<file path="src/rtl/pulser_pkg.sv">
// Shared constants for the multi-channel push-button pulser:
// FSM state encoding and counter-width helpers.
package pulser_pkg;

  // Per-channel FSM states (2-bit encoding kept for legacy compatibility)
  localparam logic [1:0] ST_IDLE      = 2'd0;
  localparam logic [1:0] ST_ARMED     = 2'd1;
  localparam logic [1:0] ST_REPEATING = 2'd2;

  // Bits needed to hold values 0..max_count (at least one bit)
  function automatic int cnt_width(input int max_count);
    if (max_count < 1) begin
      return 1;
    end
    return $clog2(max_count + 1);
  endfunction

  // Larger of two integers, used to size the shared repeat counter
  function automatic int max_int(input int a, input int b);
    return (a > b) ? a : b;
  endfunction

endpackage

</file>
<file path="src/rtl/pb_pulser_channel.sv">
// One push-button channel: synchroniser, debounce filter, press/repeat FSM
// and repeat counter. Produces a registered one-cycle pulse per debounced
// press and per auto-repeat deadline, plus the debounced level.
module pb_pulser_channel
  import pulser_pkg::*;
#(
  parameter int SYNC_STAGES     = 2,
  parameter int DEBOUNCE_CYCLES = 4,
  parameter int REPEAT_DELAY    = 20,
  parameter int REPEAT_PERIOD   = 8
) (
  input  logic clk,
  input  logic reset,
  input  logic pb_in,
  input  logic repeat_en,
  output logic pulse_out,
  output logic pb_level
);

  localparam int DB_W  = cnt_width(DEBOUNCE_CYCLES - 1);
  localparam int RPT_W = cnt_width(max_int(REPEAT_DELAY, REPEAT_PERIOD));

  localparam logic [DB_W-1:0]  DB_ZERO      = '0;
  localparam logic [DB_W-1:0]  DB_ONE       = DB_W'(1);
  localparam logic [DB_W-1:0]  DB_LAST      = DB_W'(DEBOUNCE_CYCLES - 1);
  localparam logic [RPT_W-1:0] RPT_ZERO     = '0;
  localparam logic [RPT_W-1:0] RPT_ONE      = RPT_W'(1);
  localparam logic [RPT_W-1:0] RPT_MAX      = '1;
  localparam logic [RPT_W-1:0] RPT_DELAY_V  = RPT_W'(REPEAT_DELAY);
  localparam logic [RPT_W-1:0] RPT_PERIOD_V = RPT_W'(REPEAT_PERIOD);

  logic [SYNC_STAGES-1:0] sync_ff;
  logic                   sync;
  logic [DB_W-1:0]        db_cnt;
  logic                   accept;
  logic                   rise;
  logic                   fall;
  logic [1:0]             state;
  logic [1:0]             state_nxt;
  logic [RPT_W-1:0]       rpt_cnt;
  logic [RPT_W-1:0]       rpt_cnt_nxt;
  logic [RPT_W-1:0]       rpt_cnt_inc;
  logic                   pulse_nxt;

  assign sync = sync_ff[SYNC_STAGES-1];

  // Debounce decision for this edge: the synchronised level has disagreed
  // with the accepted level long enough, so it is accepted now.
  assign accept = (sync != pb_level) && (db_cnt == DB_LAST);
  assign rise   = accept && !pb_level;
  assign fall   = accept && pb_level;

  // Saturating increment so a long hold can never wrap the repeat counter
  assign rpt_cnt_inc = (rpt_cnt == RPT_MAX) ? rpt_cnt : rpt_cnt + RPT_ONE;

  // Shift the raw asynchronous button level through the synchroniser chain
  always_ff @(posedge clk or posedge reset) begin
    if (reset) begin
      sync_ff <= '0;
    end else begin
      sync_ff <= {sync_ff[SYNC_STAGES-2:0], pb_in};
    end
  end

  // Debounce counter: count disagreeing cycles, toggle the level when full
  always_ff @(posedge clk or posedge reset) begin
    if (reset) begin
      db_cnt   <= DB_ZERO;
      pb_level <= 1'b0;
    end else if (sync == pb_level) begin
      db_cnt <= DB_ZERO;
    end else if (db_cnt == DB_LAST) begin
      db_cnt   <= DB_ZERO;
      pb_level <= ~pb_level;
    end else begin
      db_cnt <= db_cnt + DB_ONE;
    end
  end

  // Next-state logic; an accepted release overrides any repeat deadline
  always_comb begin
    state_nxt   = state;
    rpt_cnt_nxt = rpt_cnt;
    pulse_nxt   = 1'b0;
    if (fall) begin
      state_nxt   = ST_IDLE;
      rpt_cnt_nxt = RPT_ZERO;
    end else begin
      case (state)
        ST_IDLE: begin
          if (rise) begin
            pulse_nxt   = 1'b1;
            state_nxt   = ST_ARMED;
            rpt_cnt_nxt = RPT_ONE;
          end
        end
        ST_ARMED: begin
          if (!repeat_en) begin
            rpt_cnt_nxt = RPT_ONE;
          end else if (rpt_cnt >= RPT_DELAY_V) begin
            pulse_nxt   = 1'b1;
            state_nxt   = ST_REPEATING;
            rpt_cnt_nxt = RPT_ONE;
          end else begin
            rpt_cnt_nxt = rpt_cnt_inc;
          end
        end
        ST_REPEATING: begin
          if (!repeat_en) begin
            state_nxt   = ST_ARMED;
            rpt_cnt_nxt = RPT_ONE;
          end else if (rpt_cnt >= RPT_PERIOD_V) begin
            pulse_nxt   = 1'b1;
            rpt_cnt_nxt = RPT_ONE;
          end else begin
            rpt_cnt_nxt = rpt_cnt_inc;
          end
        end
        default: begin
          state_nxt   = ST_IDLE;
          rpt_cnt_nxt = RPT_ZERO;
        end
      endcase
    end
  end

  // Register FSM state, repeat counter and the outgoing pulse
  always_ff @(posedge clk or posedge reset) begin
    if (reset) begin
      state     <= ST_IDLE;
      rpt_cnt   <= RPT_ZERO;
      pulse_out <= 1'b0;
    end else begin
      state     <= state_nxt;
      rpt_cnt   <= rpt_cnt_nxt;
      pulse_out <= pulse_nxt;
    end
  end

endmodule

</file>
<file path="src/rtl/multi_one_pulser.sv">
// Multi-channel push-button front end: N_CH independent pulser channels,
// each turning a bouncing asynchronous button into clean one-cycle pulses.
module multi_one_pulser #(
  parameter int N_CH            = 4,
  parameter int SYNC_STAGES     = 2,
  parameter int DEBOUNCE_CYCLES = 4,
  parameter int REPEAT_DELAY    = 20,
  parameter int REPEAT_PERIOD   = 8
) (
  input  logic            clk,
  input  logic            reset,
  input  logic [N_CH-1:0] pb_in,
  input  logic [N_CH-1:0] repeat_en,
  output logic [N_CH-1:0] pulse_out,
  output logic [N_CH-1:0] pb_level
);

  // One fully independent channel per button; no shared logic
  for (genvar g = 0; g < N_CH; g++) begin : g_ch
    pb_pulser_channel #(
      .SYNC_STAGES    (SYNC_STAGES),
      .DEBOUNCE_CYCLES(DEBOUNCE_CYCLES),
      .REPEAT_DELAY   (REPEAT_DELAY),
      .REPEAT_PERIOD  (REPEAT_PERIOD)
    ) u_ch (
      .clk      (clk),
      .reset    (reset),
      .pb_in    (pb_in[g]),
      .repeat_en(repeat_en[g]),
      .pulse_out(pulse_out[g]),
      .pb_level (pb_level[g])
    );
  end

endmodule
</file>
<file path="config.mk">
export PLATFORM = ihp-sg13g2
export DESIGN_NAME = multi_one_pulser
export DESIGN_NICKNAME = d
export VERILOG_FILES = /design/src/rtl/pulser_pkg.sv /design/src/rtl/pb_pulser_channel.sv /design/src/rtl/multi_one_pulser.sv
export SDC_FILE = /design/constraint.sdc
export NUM_CORES = 1
export LEC_CHECK = 0
export BUFFER_PORTS_ARGS = -buffer_cell sg13g2_buf_2
export CORE_ASPECT_RATIO = 0.8
export CORE_MARGIN = 25
export CORE_UTILIZATION = 30
export CTS_CLUSTER_DIAMETER = 40
export CTS_CLUSTER_SIZE = 5
export DETAILED_ROUTE_END_ITERATION = 8
export PLACE_DENSITY = 0.48
export SYNTH_ARGS = -nofsm -noshare
export SYNTH_HDL_FRONTEND = slang
export SYNTH_SLANG_ARGS = --single-unit
</file>
<file path="constraint.sdc">
create_clock -name clk -period 1.64 [get_ports clk]
set_clock_uncertainty 0.05 [all_clocks]
set_input_delay 0.492 -clock clk [delete_from_list [all_inputs] [get_ports clk]]
set_output_delay 0.492 -clock clk [all_outputs]
set_load 0.02 [all_outputs]
</file>
---- Word level (Yosys, flattened, before mapping) ----
Cells that the tools add are included.
operators by class
  $add $sub $neg .......................... 8
  magnitude comparators ................... 8
  equality and inequality tests ........... 40
  mux-type cells .......................... 92
  bitwise gates (word level) .............. 8
  reductions and logical operators ........ 28
operator list
  operator             number
  $mux 5               28
  $pmux 5 s3           4
  $mux 2               28
  $mux 1               24
  $ne 3x1->1 const B   8
  $ne 3x2->1 const B   8
  $pmux 2 s3           4
  $add 5x1->5 const B  4
  $eq 5x5->1 const B   4
  $ge 5x4->1 const B   4
  $ge 5x5->1 const B   4
  $eq 2x2->1 const B   8
  $reduce_and 4->1     4
  $logic_and 1x1->1    12
  $pmux 1 s3           4
  $add 2x1->2 const B  4
  $eq 2x1->1 const B   4
  $logic_not 2->1      4
  $not 1->1            8
  $reduce_and 2->1     4
  $eq 1x1->1           4
  $logic_not 1->1      4
  $ne 1x1->1           4
word-level totals
  register bits ........................... 52
  input bits .............................. 10
  word-level logic and storage cells ...... 208

---- Depth between registers and ports, before layout ----
Gate-level depths: netlist of the first run.
  depth in word-level cells ............... 6
  mapped depth ............................ 6

---- By module ----
Synthesis of the first run repeated with hierarchy kept, for this count alone.
second synthesis, totals
  cells, all modules ...................... 296
  area, all modules ....................... 4854.6 µm²
by module, submodules not included
  module             instances  cells each  area an instance (µm²)
  pb_pulser_channel  4          74          1213.6

---- Worst setup path before layout of the first run ----
Ideal clock, no wire load.
  path type ............................... reg-to-reg
  from .................................... register g_ch[2].u_ch.pb_level
  to ...................................... register g_ch[2].u_ch.rpt_cnt[3]
  arrival ................................. 0.912 ns
  data required time ...................... 1.463 ns
  setup slack ............................. 0.552 ns
  stages on the path, launching flop included .. 6
  buffers on the path ..................... 0
  path through ............................ dfrbpq_1 > xnor2_1 > o21ai_1 > nor2b_2 > mux2_1 > o21ai_1
on the way
  word-level cells in the longest chain between the ends .. 4
  elaborated cells between the ends (all ways) .. 7
  classes of those cells .................. 2 x eq/ne; 1 x mux; 4 x reduce/logical
ends and longest elaborated chain
  item                                                   line                                              source
  start, declared                                        pb_pulser_channel.sv:17                           output logic pb_level
  start signal, assigned                                 pb_pulser_channel.sv:74                           pb_level <= ~pb_level;
  $ne 1x1->1                                             pb_pulser_channel.sv:49                           assign accept = (sync != pb_level) && (db_cnt == DB_LAST);
  $logic_and 1x1->1                                      pb_pulser_channel.sv:49
  $logic_and 1x1->1, on equally long branches            pb_pulser_channel.sv:51, pb_pulser_channel.sv:50
  $ne 3x1->1 (no line) / $mux 5 (equally long branches)  n/a
  end signal, assigned                                   pb_pulser_channel.sv:135                          rpt_cnt <= rpt_cnt_nxt;
  end, declared                                          pb_pulser_channel.sv:40                           logic [RPT_W-1:0] rpt_cnt;
Parallel ways exist; a longest one is shown, timed or not.
A chain may end at the register's enable or synchronous reset.

---- Worst setup path after layout of the first run ----
  from .................................... register g_ch[3].u_ch.state[0]
  to ...................................... register g_ch[3].u_ch.rpt_cnt[2]
on the way
  word-level cells in the longest chain between the ends .. 3
  elaborated cells between the ends (all ways) .. 6
  classes of those cells .................. 3 x eq/ne; 2 x mux; 1 x reduce/logical
ends and longest elaborated chain
  item                                      line                      source
  start, declared                           pb_pulser_channel.sv:38   logic [1:0] state;
  start signal, assigned                    pb_pulser_channel.sv:134  state <= state_nxt;
  $eq 2x2->1, or another cell as far along  pb_pulser_channel.sv:89   case (state)
  $pmux 5 s3                                pb_pulser_channel.sv:89
  $mux 5                                    pb_pulser_channel.sv:85   if (fall) begin
  end signal, assigned                      pb_pulser_channel.sv:135
  end, declared                             pb_pulser_channel.sv:40
Parallel ways exist; a longest one is shown, timed or not.

==> results.yml, run 1 <==
status:
  status: "completed"
power:
  power_switching_share: 0.2429
  p_per_area_mw_per_mm2: 703.7
  comb_power_share: 0.193
  pwr-share-clk: 0.197
  power_after_layout_w: 0.003737
  vdd.ir_drop.worst_v: 0.006202
  total_switching_power_w: 0.0009077
  p_leak_nw: 664.4
  int_power_w: 0.002829
  seq_power_share: 0.610
grt:
  grt_pass1_wl_mm: 12.84
  grt_overflow_total: 0
  gr_util_metal3: 0.06024
  global_route.usage.metal4: 0
  grt_antenna_before_repair: 0
  groute.layer.metal2.usage: 0.08337
  grt_pass1_vias: 2248
  grt_busiest_layer: "Metal2"
  maximum_number_of_pins_on_one_net_before_global_route_repair: 9
  global_route.usage.total: 0.03531
yosys:
  synth_xor_area_frac: 0.02361
  postSynthNetCount: 321
  synth_area_leaders: "dfrbpq_1 52%, o21ai_1 6.1%, a21oi_1 5.3%"
  yosysSeqAreaShare: 0.5179
  synth.yosys.warnings: 1
  ffs_latches_synth: 52
  synth_cell_type_count: 28
  post_synth_mux_area_share: 0.01881
  synthesized_netlist_cell_count: 311
  top_area_cell_type_share_of_the_netlist_area: 0.5179
  syn-mean-instance-area_um2: 15.82
  mappedNetlistArea_mm2: 0.004919
  synth-compound-area-share: 0.1471
  synthSimpleGateAreaFrac: 0.2571
  synth_largest_area_cell: "dfrbpq_1"
  largest_family_of_logic_cells_by_synthesized_area: "simple AND/OR/NAND/NOR gates"
worst_setup_path:
  ordered_list_of_cells_on_the_worst_path: "nor2b_1 -> a22oi_1 -> o21ai_1 -> nand3_1 -> a22oi_1"
  crit_fanout: 8
  criticalPathCategory: "reg2reg"
  required_ns: 1.63
  worstPathArrival_ns: 1.23
  cp_slowest_stage_delay_ns: 0.25
  regToRegStartpoint: "g_ch[3].u_ch.state[0]"
  r2r_cells: 5
  critical-path-slowest-cell: "dfrbpq_1"
  crit_start: "g_ch[3].u_ch.state[0]"
  critical_path_launch_point_type: "flop"
  regToRegEndpoint: "g_ch[3].u_ch.rpt_cnt[2]"
  critical_path.endpoint_type: "flop"
  critical_path.most_common_cell: "a22oi_1"
  r2r_slack_ns: 0.41
  crit_path_end: "g_ch[3].u_ch.rpt_cnt[2]"
timing:
  period_share: 0.7517
  max_freq_mhz: 811.2
  fin_setup_tns_ns: 0
  timing_max_transition_violations_final: 0
  max_fanout_violation_count: 0
  final.min_clock_period_ns: 1.233
  hold_viol_final: 0
  final-setup-viol-count: 0
  rsz0062_at_grt: "false"
  timing.final.ws_setup_ns: 0.4073
  maxSlewHeadroom: 0.8599
  worst-slew-pin-transition_ns: 0.3512
clock_tree:
  post_cts.repair.setup_buffers: 0
  cts.path.max_buffers: 2
  postCtsResizedCells: 0
  clk-insertion-delay-late_ns: 0.18
  clock_buffers_created_by_tritoncts: 9
  clockRootBuffer: "buf_8"
  cts_sinks: 52
  cts_tree: "done"
  clk_pin_slew_ns: 0.03
  cts-hold-fix-buffers: 0
  clock_tree.htree_level_count: 3
die:
  dieArea_mm2: 0.03178
  floorplan.core_area_mm2: 0.01563
  die-height_um: 164.5
  die-width_um: 193.2
  io_pins: 18
  initial_utilization: 0.3148
  number_of_core_rows: 29
  num_tap_cells: 0
job:
  maxCapViolCount: 0
placement:
  dp_hpwl_mm: 5.634
  port_buffers: 17
  placed_cell_area_mm2: 0.005077
  place_ws_ns: 0.3892
  gpl.final_weighted_congestion: 0.4911
routing:
  drt-wirelength-per-cell_um: 22.37
  drt-initial-drc-count: 121
  route.detailed.drc: 0
  number_of_optimization_iterations_in_the_first_detailed_route_pass: 4
  detail_route.vias_per_cell: 6.292
  drt.antenna.violating_nets: 0
  detailroute.via_count: 2152
  detailed_route_wl_mm: 7.650
final_layout:
  design_area_mm2: 0.005311
  insertedDiodeCount: 0
  seq_area_mm2: 0.002547
  syn_to_final_growth_pct: 7.968
  design.final.nets: 350
  layout-drive-gt1-share: 0.09357
  nFillCells: 1038
  multi_input_comb_area_mm2: 0.002197
min_path:
  holdCritPathClass: "reg2reg"
  timing.hold.worst_path_depth: 0
  hold_start: "g_ch[1].u_ch.sync_ff[0]"
[flip-flops by register name, summed over array words and instances, names as in the netlist]
name / flops
g_ch.u_ch.sync_ff: 8
g_ch.u_ch.state: 8
g_ch.u_ch.pulse_out: 4
g_ch.u_ch.pb_level: 4
g_ch.u_ch.rpt_cnt: 20
g_ch.u_ch.db_cnt: 8
[placed cells by master (no fill, tap or decap)]
cell type and instances:
dfrbpq_1 52, o21ai_1 33, nor2_1 30, nand2_1 29
a21oi_1 29, nand3_1 21, inv_1 19, buf_2 18
nand2b_1 14, a22oi_1 11, buf_1 11, and2_1 10
nor2b_1 9, buf_8 9, xnor2_1 8, nand3b_1 7
or2_1 6, and3_1 5, nand4_1 5, mux2_1 4
a221oi_1 2, and4_1 2, nor3_1 1, or3_1 1
nand2_2 1, nor2b_2 1, a21o_1 1, inv_2 1
mux2_2 1, or2_2 1
[power groups by stage]
stage                     registers, W  logic [W]  clock network, W
after global routing           0.00231   0.000829          0.000808
after floorplan                0.00224   0.000593                 0
after detailed placement       0.00230   0.000719                 0
after global placement         0.00230   0.000728                 0
final                          0.00228   0.000722          0.000737
after CTS                      0.00228   0.000729          0.000763
[cell families (layout without fill, tap and decap cells)]
| family | count (synthesis) | count (layout) |
|---|---|---|
| AO/OA/AOI/OAI | 76 | 76 |
| XOR/XNOR | 8 | 8 |
| buffers and inverters | 27 | 58 |
| flip-flops | 52 | 52 |
| multiplexers | 5 | 5 |
| AND/OR/NAND/NOR | 143 | 143 |
[critical path: cells and delay by family, from the launching register on]
family	cells	cell delay, ns
DFF	1	0.25
and+or+nand+nor	2	0.34
AOI/OAI and AO/OA	3	0.45
[synth_stat cells]
| library cell | n |
|---|---|
| dfrbpq_1 | 52 |
| nand4_1 | 5 |
| or2_2 | 1 |
| mux2_1 | 4 |
| a221oi_1 | 2 |
| and3_1 | 5 |
| nand3b_1 | 7 |
| or3_1 | 1 |
| inv_1 | 16 |
| nor2_1 | 30 |
| buf_1 | 10 |
| xnor2_1 | 8 |
| or2_1 | 6 |
| nand3_1 | 21 |
| nand2b_1 | 14 |
| o21ai_1 | 33 |
| nand2_2 | 1 |
| nand2_1 | 29 |
| nor3_1 | 1 |
| nor2b_1 | 9 |
| mux2_2 | 1 |
| a21o_1 | 1 |
| and2_1 | 10 |
| buf_4 | 1 |
| nor2b_2 | 1 |
| and4_1 | 2 |
| a21oi_1 | 29 |
| a22oi_1 | 11 |
[routing by layer]
| metal | part of all wire | vias up | routed length (um) |
|---|---|---|---|
| Metal5 | 0 | - | 0 |
| Metal4 | 0.010 | 0 | 80 |
| Metal1 | - | 1171 | - |
| Metal2 | 0.52 | 961 | 3953 |
| Metal3 | 0.47 | 20 | 3616 |
[metrics by stage]
stage                     utilization  instances  hold WS, ns
after floorplan                     -        311       0.1336
after global placement         0.3249        329       0.1345
after detailed placement       0.3249        329       0.1353
after CTS                      0.3398        342       0.1424
after global routing           0.3398        342       0.1486
final                          0.3398        342       0.1411
[final cells by class]
| cell class | count | area share |
|---|---|---|
| Inverter | 16 | 0.01674 |
| Timing Repair Buffer | 29 | 0.04578 |
| Multi-Input combinational cell | 232 | 0.4137 |
| Sequential cell | 52 | 0.4797 |
| Clock inverter | 4 | 0.004100 |
| Clock buffer | 9 | 0.03997 |
[worst min-delay path by stage]
stage / endpoint
detailed placement: g_ch[1].u_ch.sync_ff[1]
finish: g_ch[1].u_ch.sync_ff[1]
global placement: g_ch[0].u_ch.sync_ff[1]
global route: g_ch[0].u_ch.sync_ff[1]
CTS: g_ch[1].u_ch.sync_ff[1]
floorplan: g_ch[0].u_ch.sync_ff[1]
No activity file was read; power rests on OpenSTA's default activity.
==> inputs of run 2 (changes only) <==
- clock period: 1.64 -> 1.1 ns (I/O delays scaled with it)
==> run 2 against run 1 <==
Critical path depth did not move. Power rose by 53%. Sequential share of layout area fell by 3.1 points. Final area rose by 7.0%. Sequential power rose by 46%. Flip-flop and latch count did not move. Critical endpoint is now g_ch[2].u_ch.rpt_cnt[3]. Clock power rose by 47%. Routed wire length rose by 4.0%. Largest power group unchanged.
==> results.yml, run 2 (synthesis results as in run 1) <==
routing:
  route.detailed.drc: 0
  dr_wl_metal4_um: 61
  drt-wirelength-per-cell_um: 20.83
  drt.antenna.violating_nets: 0
  drt-initial-drc-count: 111
  number_of_optimization_iterations_in_the_first_detailed_route_pass: 4
  detailed_route_wl_mm: 7.956
  metal3WireLength_mm: 3.659
  detail_route.vias_per_cell: 5.955
  detailroute.via_count: 2275
  metal2_length_mm: 4.234
placement:
  place_ws_ns: 0.01548
  gpl.final_weighted_congestion: 0.4911
  dp_hpwl_mm: 5.957
  placed_cell_area_mm2: 0.005371
  port_buffers: 17
clock_tree:
  clk-insertion-delay-late_ns: 0.18
  clock_tree.htree_level_count: 3
  clk_pin_slew_ns: 0.03
  clockRootBuffer: "buf_8"
  cts_sinks: 52
  cts_tree: "done"
  clock_buffers_created_by_tritoncts: 9
  cts.path.max_buffers: 2
final_layout:
  syn_to_final_growth_pct: 15.57
  post-route-util: 0.3638
  number_of_flip_flops_under_the_largest_register_name: 20
  seq_area_mm2: 0.002549
  multi_input_comb_area_mm2: 0.002205
  nFillCells: 1026
  design_area_mm2: 0.005685
  layout-drive-gt1-share: 0.1204
  leading_cell_types_in_the_layout_fill_and_taps_excluded: "51 x dfrbpq_1, 41 x buf_1, 33 x o21ai_1"
  design.final.nets: 390
  insertedDiodeCount: 0
  layout_commonest_cell: "dfrbpq_1"
  regMostFlops: "g_ch.u_ch.rpt_cnt"
power:
  p_leak_nw: 644.8
  p_per_area_mw_per_mm2: 1008
  vdd.ir_drop.worst_v: 0.009919
worst_setup_path:
  required_ns: 1.10
  r2r_cells: 5
  critical_path.most_common_cell: "o21ai_1"
  critical-path-slowest-cell: "dfrbpq_1"
  criticalPathCategory: "reg2reg"
  critical_path.endpoint_type: "flop"
  regToRegStartpoint: "g_ch[2].u_ch.pb_level"
  regToRegEndpoint: "g_ch[2].u_ch.rpt_cnt[3]"
  worstPathArrival_ns: 1.04
  critical_path_launch_point_type: "flop"
  ordered_list_of_cells_on_the_worst_path: "xnor2_1 -> o21ai_1 -> nor2b_2 -> mux2_1 -> o21ai_1"
  crit_fanout: 3
  cp_slowest_stage_delay_ns: 0.19
  r2r_slack_ns: 0.06
timing:
  fin_setup_tns_ns: 0
  worst-slew-pin-transition_ns: 0.2410
  timing.final.ws_setup_ns: 0.06365
  max_freq_mhz: 964.9
  period_share: 0.9421
  final.min_clock_period_ns: 1.036
  hold_viol_final: 0
  max_fanout_violation_count: 0
  final-setup-viol-count: 0
  maxSlewHeadroom: 0.9039
  timing_max_transition_violations_final: 0
die:
  num_tap_cells: 0
  dieArea_mm2: 0.03178
  die-width_um: 193.2
  io_pins: 18
  floorplan.core_area_mm2: 0.01563
  initial_utilization: 0.3148
  number_of_core_rows: 29
  die-height_um: 164.5
grt:
  grt_antenna_before_repair: 0
  gr_util_metal3: 0.06101
  grt_overflow_total: 0
  grt_busiest_layer: "Metal2"
  grt_pass1_wl_mm: 13.13
  global_route.usage.metal4: 0
  maximum_number_of_pins_on_one_net_before_global_route_repair: 9
  groute.layer.metal2.usage: 0.08380
  grt_pass1_vias: 2347
  global_route.usage.total: 0.03562
min_path:
  worstHoldEndpoint: "g_ch[2].u_ch.sync_ff[1]"
  hold_start: "g_ch[2].u_ch.sync_ff[0]"
  holdCritPathClass: "reg2reg"
  timing.hold.worst_path_depth: 0
status:
  status: "completed"
job:
  maxCapViolCount: 0
[run 2: changes by cell type in the layout (fill, tap and decap cells not counted), moves of 2 or more]
cell,before,now
buf_4,0,2
buf_1,11,41
buf_2,18,23
buf_8,9,12
[run 2: power breakdown]
part / switching, W / internal, W
sequential: 0.000228 / 0.00311
combinational: 0.000683 / 0.000623
clock: 0.000470 / 0.000613
[run 2: worst max-delay path by stage]
stage	endpoint	slack [ns]	startpoint	depth (start not counted)
after floorplan	g_ch[2].u_ch.rpt_cnt[3]	0.01	g_ch[2].u_ch.pb_level	5
after global placement	g_ch[0].u_ch.rpt_cnt[3]	0.05	repeat_en[0]	5
after detailed placement	g_ch[0].u_ch.rpt_cnt[3]	0.02	repeat_en[0]	5
after CTS	g_ch[3].u_ch.rpt_cnt[1]	0.04	g_ch[3].u_ch.state[1]	5
after global routing	g_ch[3].u_ch.rpt_cnt[1]	-0.02	g_ch[3].u_ch.state[0]	7
final	g_ch[2].u_ch.rpt_cnt[3]	0.06	g_ch[2].u_ch.pb_level	5
[run 2: per-stage QoR]
step                      std cells  power, W  hold WS (ns)
final                           382  0.005732        0.1425
after global routing            382  0.006064        0.1499
after CTS                       373  0.005749        0.1430
after detailed placement        360  0.004650        0.1342
after global placement          360  0.004656        0.1338
after floorplan                 311  0.004225        0.1336
[run 2: critical path: cells and delay by family, from the launching register on]
| kind | cells | cell delay, ns |
|---|---|---|
| AO/OA/AOI/OAI | 2 | 0.23 |
| XOR/XNOR | 1 | 0.13 |
| flip-flops | 1 | 0.19 |
| multiplexers | 1 | 0.17 |
| AND/OR/NAND/NOR | 1 | 0.15 |
[run 2: cell type report]
type	count	area share
clock buffer	9	0.03734
timing repair buffer	69	0.1066
inverter	16	0.01596
clock inverter	4	0.003830
multi-input combinational	232	0.3878
sequential	52	0.4485
[run 2: metal layers]
layer / vias to the layer above / share of wire
Metal1: 1252 / -
Metal2: 1007 / 0.53
Metal3: 16 / 0.46
Metal4: 0 / 0.0077
Metal5: - / 0
[run 2: what timing repair did]
item	CTS	global route
setup buffers	0	9
hold buffers	0	0
endpoints found under the setup margin	0	15
gates resized for setup	0	5
==> inputs of run 3 (changes only) <==
- ABC_AREA: unset -> 1
- PLACE_DENSITY: 0.48 -> 0.47
==> run 3 against run 2 <==
Largest power group unchanged. Utilization decreased by 2.6 points. First-iteration DRC count down 15%. Non-clock buffer count shrank 40. Flip-flop and latch count did not move. Clock power barely moved. Routed wire length fell by 2.6%. Final cell count increased by 5.5%. Critical path type unchanged. Die area up 2.5%. Critical path depth grew 2. Maximum frequency up 5.7%. Combinational power increased by 34%. Via count shrank 2.8%.
==> results.yml, run 3 <==
routing:
  drt.antenna.violating_nets: 0
  detail_route.vias_per_cell: 5.489
  drt-initial-drc-count: 94
  drt-wirelength-per-cell_um: 19.24
  detailroute.via_count: 2212
  detailed_route_wl_mm: 7.753
  route.detailed.drc: 0
  number_of_optimization_iterations_in_the_first_detailed_route_pass: 4
yosys:
  synth.yosys.warnings: 1
  ffs_latches_synth: 52
  synth_common_cells: "87 x nand2_1, 52 x dfrbpq_1, 50 x inv_1, 46 x nor2_1"
  synthesized_netlist_cell_count: 369
  postSynthNetCount: 379
  synthFlopType: "dfrbpq_1"
  mappedNetlistArea_mm2: 0.005089
  synth_cell_type_count: 21
  top_area_cell_type_share_of_the_netlist_area: 0.5005
  synth_area_leaders: "dfrbpq_1 50%, nand2_1 12%, nor2_1 6.6%"
  synth_most_common_cell: "nand2_1"
  yosysSeqAreaShare: 0.5005
  synth_largest_area_cell: "dfrbpq_1"
  syn-mean-instance-area_um2: 13.79
worst_setup_path:
  ordered_list_of_cells_on_the_worst_path: "o21ai_1 -> nand2_1 -> inv_1 -> nand2_2 -> o21ai_1 -> nand2_1 -> nand2_1"
  timing.critical_path.buf_inv: 1
  critical_path.most_common_cell: "nand2_1"
  crit_fanout: 5
  critical-path-slowest-cell: "dfrbpq_1"
  cp_slowest_stage_delay_ns: 0.22
  worstPathArrival_ns: 0.99
  criticalPathCategory: "reg2reg"
  crit_family: "simple AND/OR/NAND/NOR gates"
  required_ns: 1.11
  critical_path.endpoint_type: "flop"
  critical_path_launch_point_type: "flop"
timing:
  maxSlewHeadroom: 0.9265
  timing_max_transition_violations_final: 0
  final-setup-viol-count: 0
  final.min_clock_period_ns: 0.9805
  rsz0062_at_grt: "false"
  hold_viol_final: 0
  max_freq_mhz: 1020
  fin_setup_tns_ns: 0
  period_share: 0.8914
  worst-slew-pin-transition_ns: 0.1843
  max_fanout_violation_count: 0
grt:
  grt_overflow_total: 0
  grt_antenna_before_repair: 0
  grt_pass1_vias: 2343
  grt_pass1_wl_mm: 13.31
  maximum_number_of_pins_on_one_net_before_global_route_repair: 9
  global_route.usage.total: 0.03420
final_layout:
  layout_commonest_cell: "nand2_1"
  number_of_flip_flops_under_the_largest_register_name: 20
  post_layout_nonfiller_instances: 403
  insertedDiodeCount: 0
  design_area_mm2: 0.005550
  layout-drive-gt1-share: 0.1588
  regMostFlops: "g_ch.u_ch.rpt_cnt"
  syn_to_final_growth_pct: 9.055
  leading_cell_types_in_the_layout_fill_and_taps_excluded: "87 x nand2_1, 53 x inv_1, 52 x dfrbpq_1"
  design.final.nets: 411
clock_tree:
  clockRootBuffer: "buf_8"
  clk-insertion-delay-late_ns: 0.18
  clk_pin_slew_ns: 0.03
  post_cts.repair.setup_buffers: 0
  clock_tree.htree_level_count: 3
  clock_buffers_created_by_tritoncts: 9
  postCtsResizedCells: 0
  cts_tree: "done"
  cts-hold-fix-buffers: 0
  cts.path.max_buffers: 2
  cts_sinks: 52
status:
  status: "completed"
placement:
  post-place-cells: 390
  dp_hpwl_mm: 6.007
  gpl.final_weighted_congestion: 0.4437
  placed_cell_area_mm2: 0.005316
  port_buffers: 17
power:
  total_switching_power_w: 0.001833
  seq_power_share: 0.558
  pwr-share-clk: 0.171
  comb_power_share: 0.271
  p_per_area_mw_per_mm2: 1161
  vdd.ir_drop.worst_v: 0.02200
  p_leak_nw: 699.5
  int_power_w: 0.004608
  power_switching_share: 0.2845
die:
  floorplan.core_area_mm2: 0.01644
  initial_utilization: 0.3096
  die-width_um: 195.6
  die-height_um: 166.5
  io_pins: 18
  num_tap_cells: 0
  dieArea_mm2: 0.03257
  number_of_core_rows: 30
job:
  maxCapViolCount: 0
min_path:
  holdCritPathClass: "reg2reg"
run 3: cell count changes after synthesis, moves of 9 or more:
cell	delta
nand2b_1	-11
inv_1	+34
nand2_1	+58
and2_1	-10
nor2_1	+16
nand2_2	+9
a22oi_1	-10
run 3: worst reg2reg max path, stage by stage, from the launching register on:
cell and delay (ns):
dfrbpq_1 0.22, o21ai_1 0.19, nand2_1 0.10, inv_1 0.05, nand2_2 0.05, o21ai_1 0.07
nand2_1 0.08, nand2_1 0.04
run 3: kinds of logic (layout without fill, tap and decap cells):
| kind of cell | after synthesis | after routing | synth area share |
|---|---|---|---|
| compound gates | 51 | 51 | 0.09126 |
| simple gates | 192 | 192 | 0.3070 |
| flops | 52 | 52 | 0.5005 |
| xor+xnor | 9 | 9 | 0.02567 |
| buf+inv | 65 | 99 | 0.07558 |
run 3: power by group through the flow:
stage | Clock (W) | Sequential [W] | Combinational (W)
finish | 0.00110 | 0.00360 | 0.00175
global route | 0.00119 | 0.00366 | 0.00203
CTS | 0.00114 | 0.00361 | 0.00177
detailed placement | 0 | 0.00363 | 0.00177
global placement | 0 | 0.00362 | 0.00175
floorplan | 0 | 0.00355 | 0.00140
run 3: final cells by class:
cell class	instances	area, um^2
multi-input cells	252	2157
inverters	57	328.4
clock buffers	9	212.3
fillers	1098	10890
flip-flops and latches	52	2547
repair buffers	29	283.0
clock inverters	4	21.77
run 3: final timing paths:
path,cells past startpoint,from,end,slack (ns)
hold reg to reg,0,g_ch[0].u_ch.sync_ff[0],g_ch[0].u_ch.sync_ff[1],0.14
max in group asynchronous,4,reset,g_ch[1].u_ch.db_cnt[1],0.40
setup / recovery,7,g_ch[3].u_ch.rpt_cnt[2],g_ch[3].u_ch.rpt_cnt[3],0.12
hold / removal,0,g_ch[0].u_ch.sync_ff[0],g_ch[0].u_ch.sync_ff[1],0.14
min in group asynchronous,3,reset,g_ch[2].u_ch.state[1],0.41
setup reg to reg,7,g_ch[3].u_ch.rpt_cnt[2],g_ch[3].u_ch.rpt_cnt[3],0.12
run 3: stage by stage:
stage / hold slack (ns) / worst slack (ns) / power (W) / util
after floorplan: 0.1336 / 0.06548 / 0.004950 / -
after global placement: 0.1342 / 0.03952 / 0.005377 / 0.3234
after detailed placement: 0.1342 / 0.01486 / 0.005395 / 0.3234
after CTS: 0.1437 / 0.1073 / 0.006514 / 0.3376
after global routing: 0.1441 / 0.0001207 / 0.006876 / 0.3376
final: 0.1431 / 0.1195 / 0.006442 / 0.3376
run 3: metal layers:
| metal | up-vias | track usage | wire length [um] |
|---|---|---|---|
| Metal5 | - | 0 | 0 |
| Metal4 | 0 | 0 | 41 |
| Metal3 | 13 | 0.05891 | 3635 |
| Metal2 | 945 | 0.07999 | 4077 |
| Metal1 | 1254 | - | - |
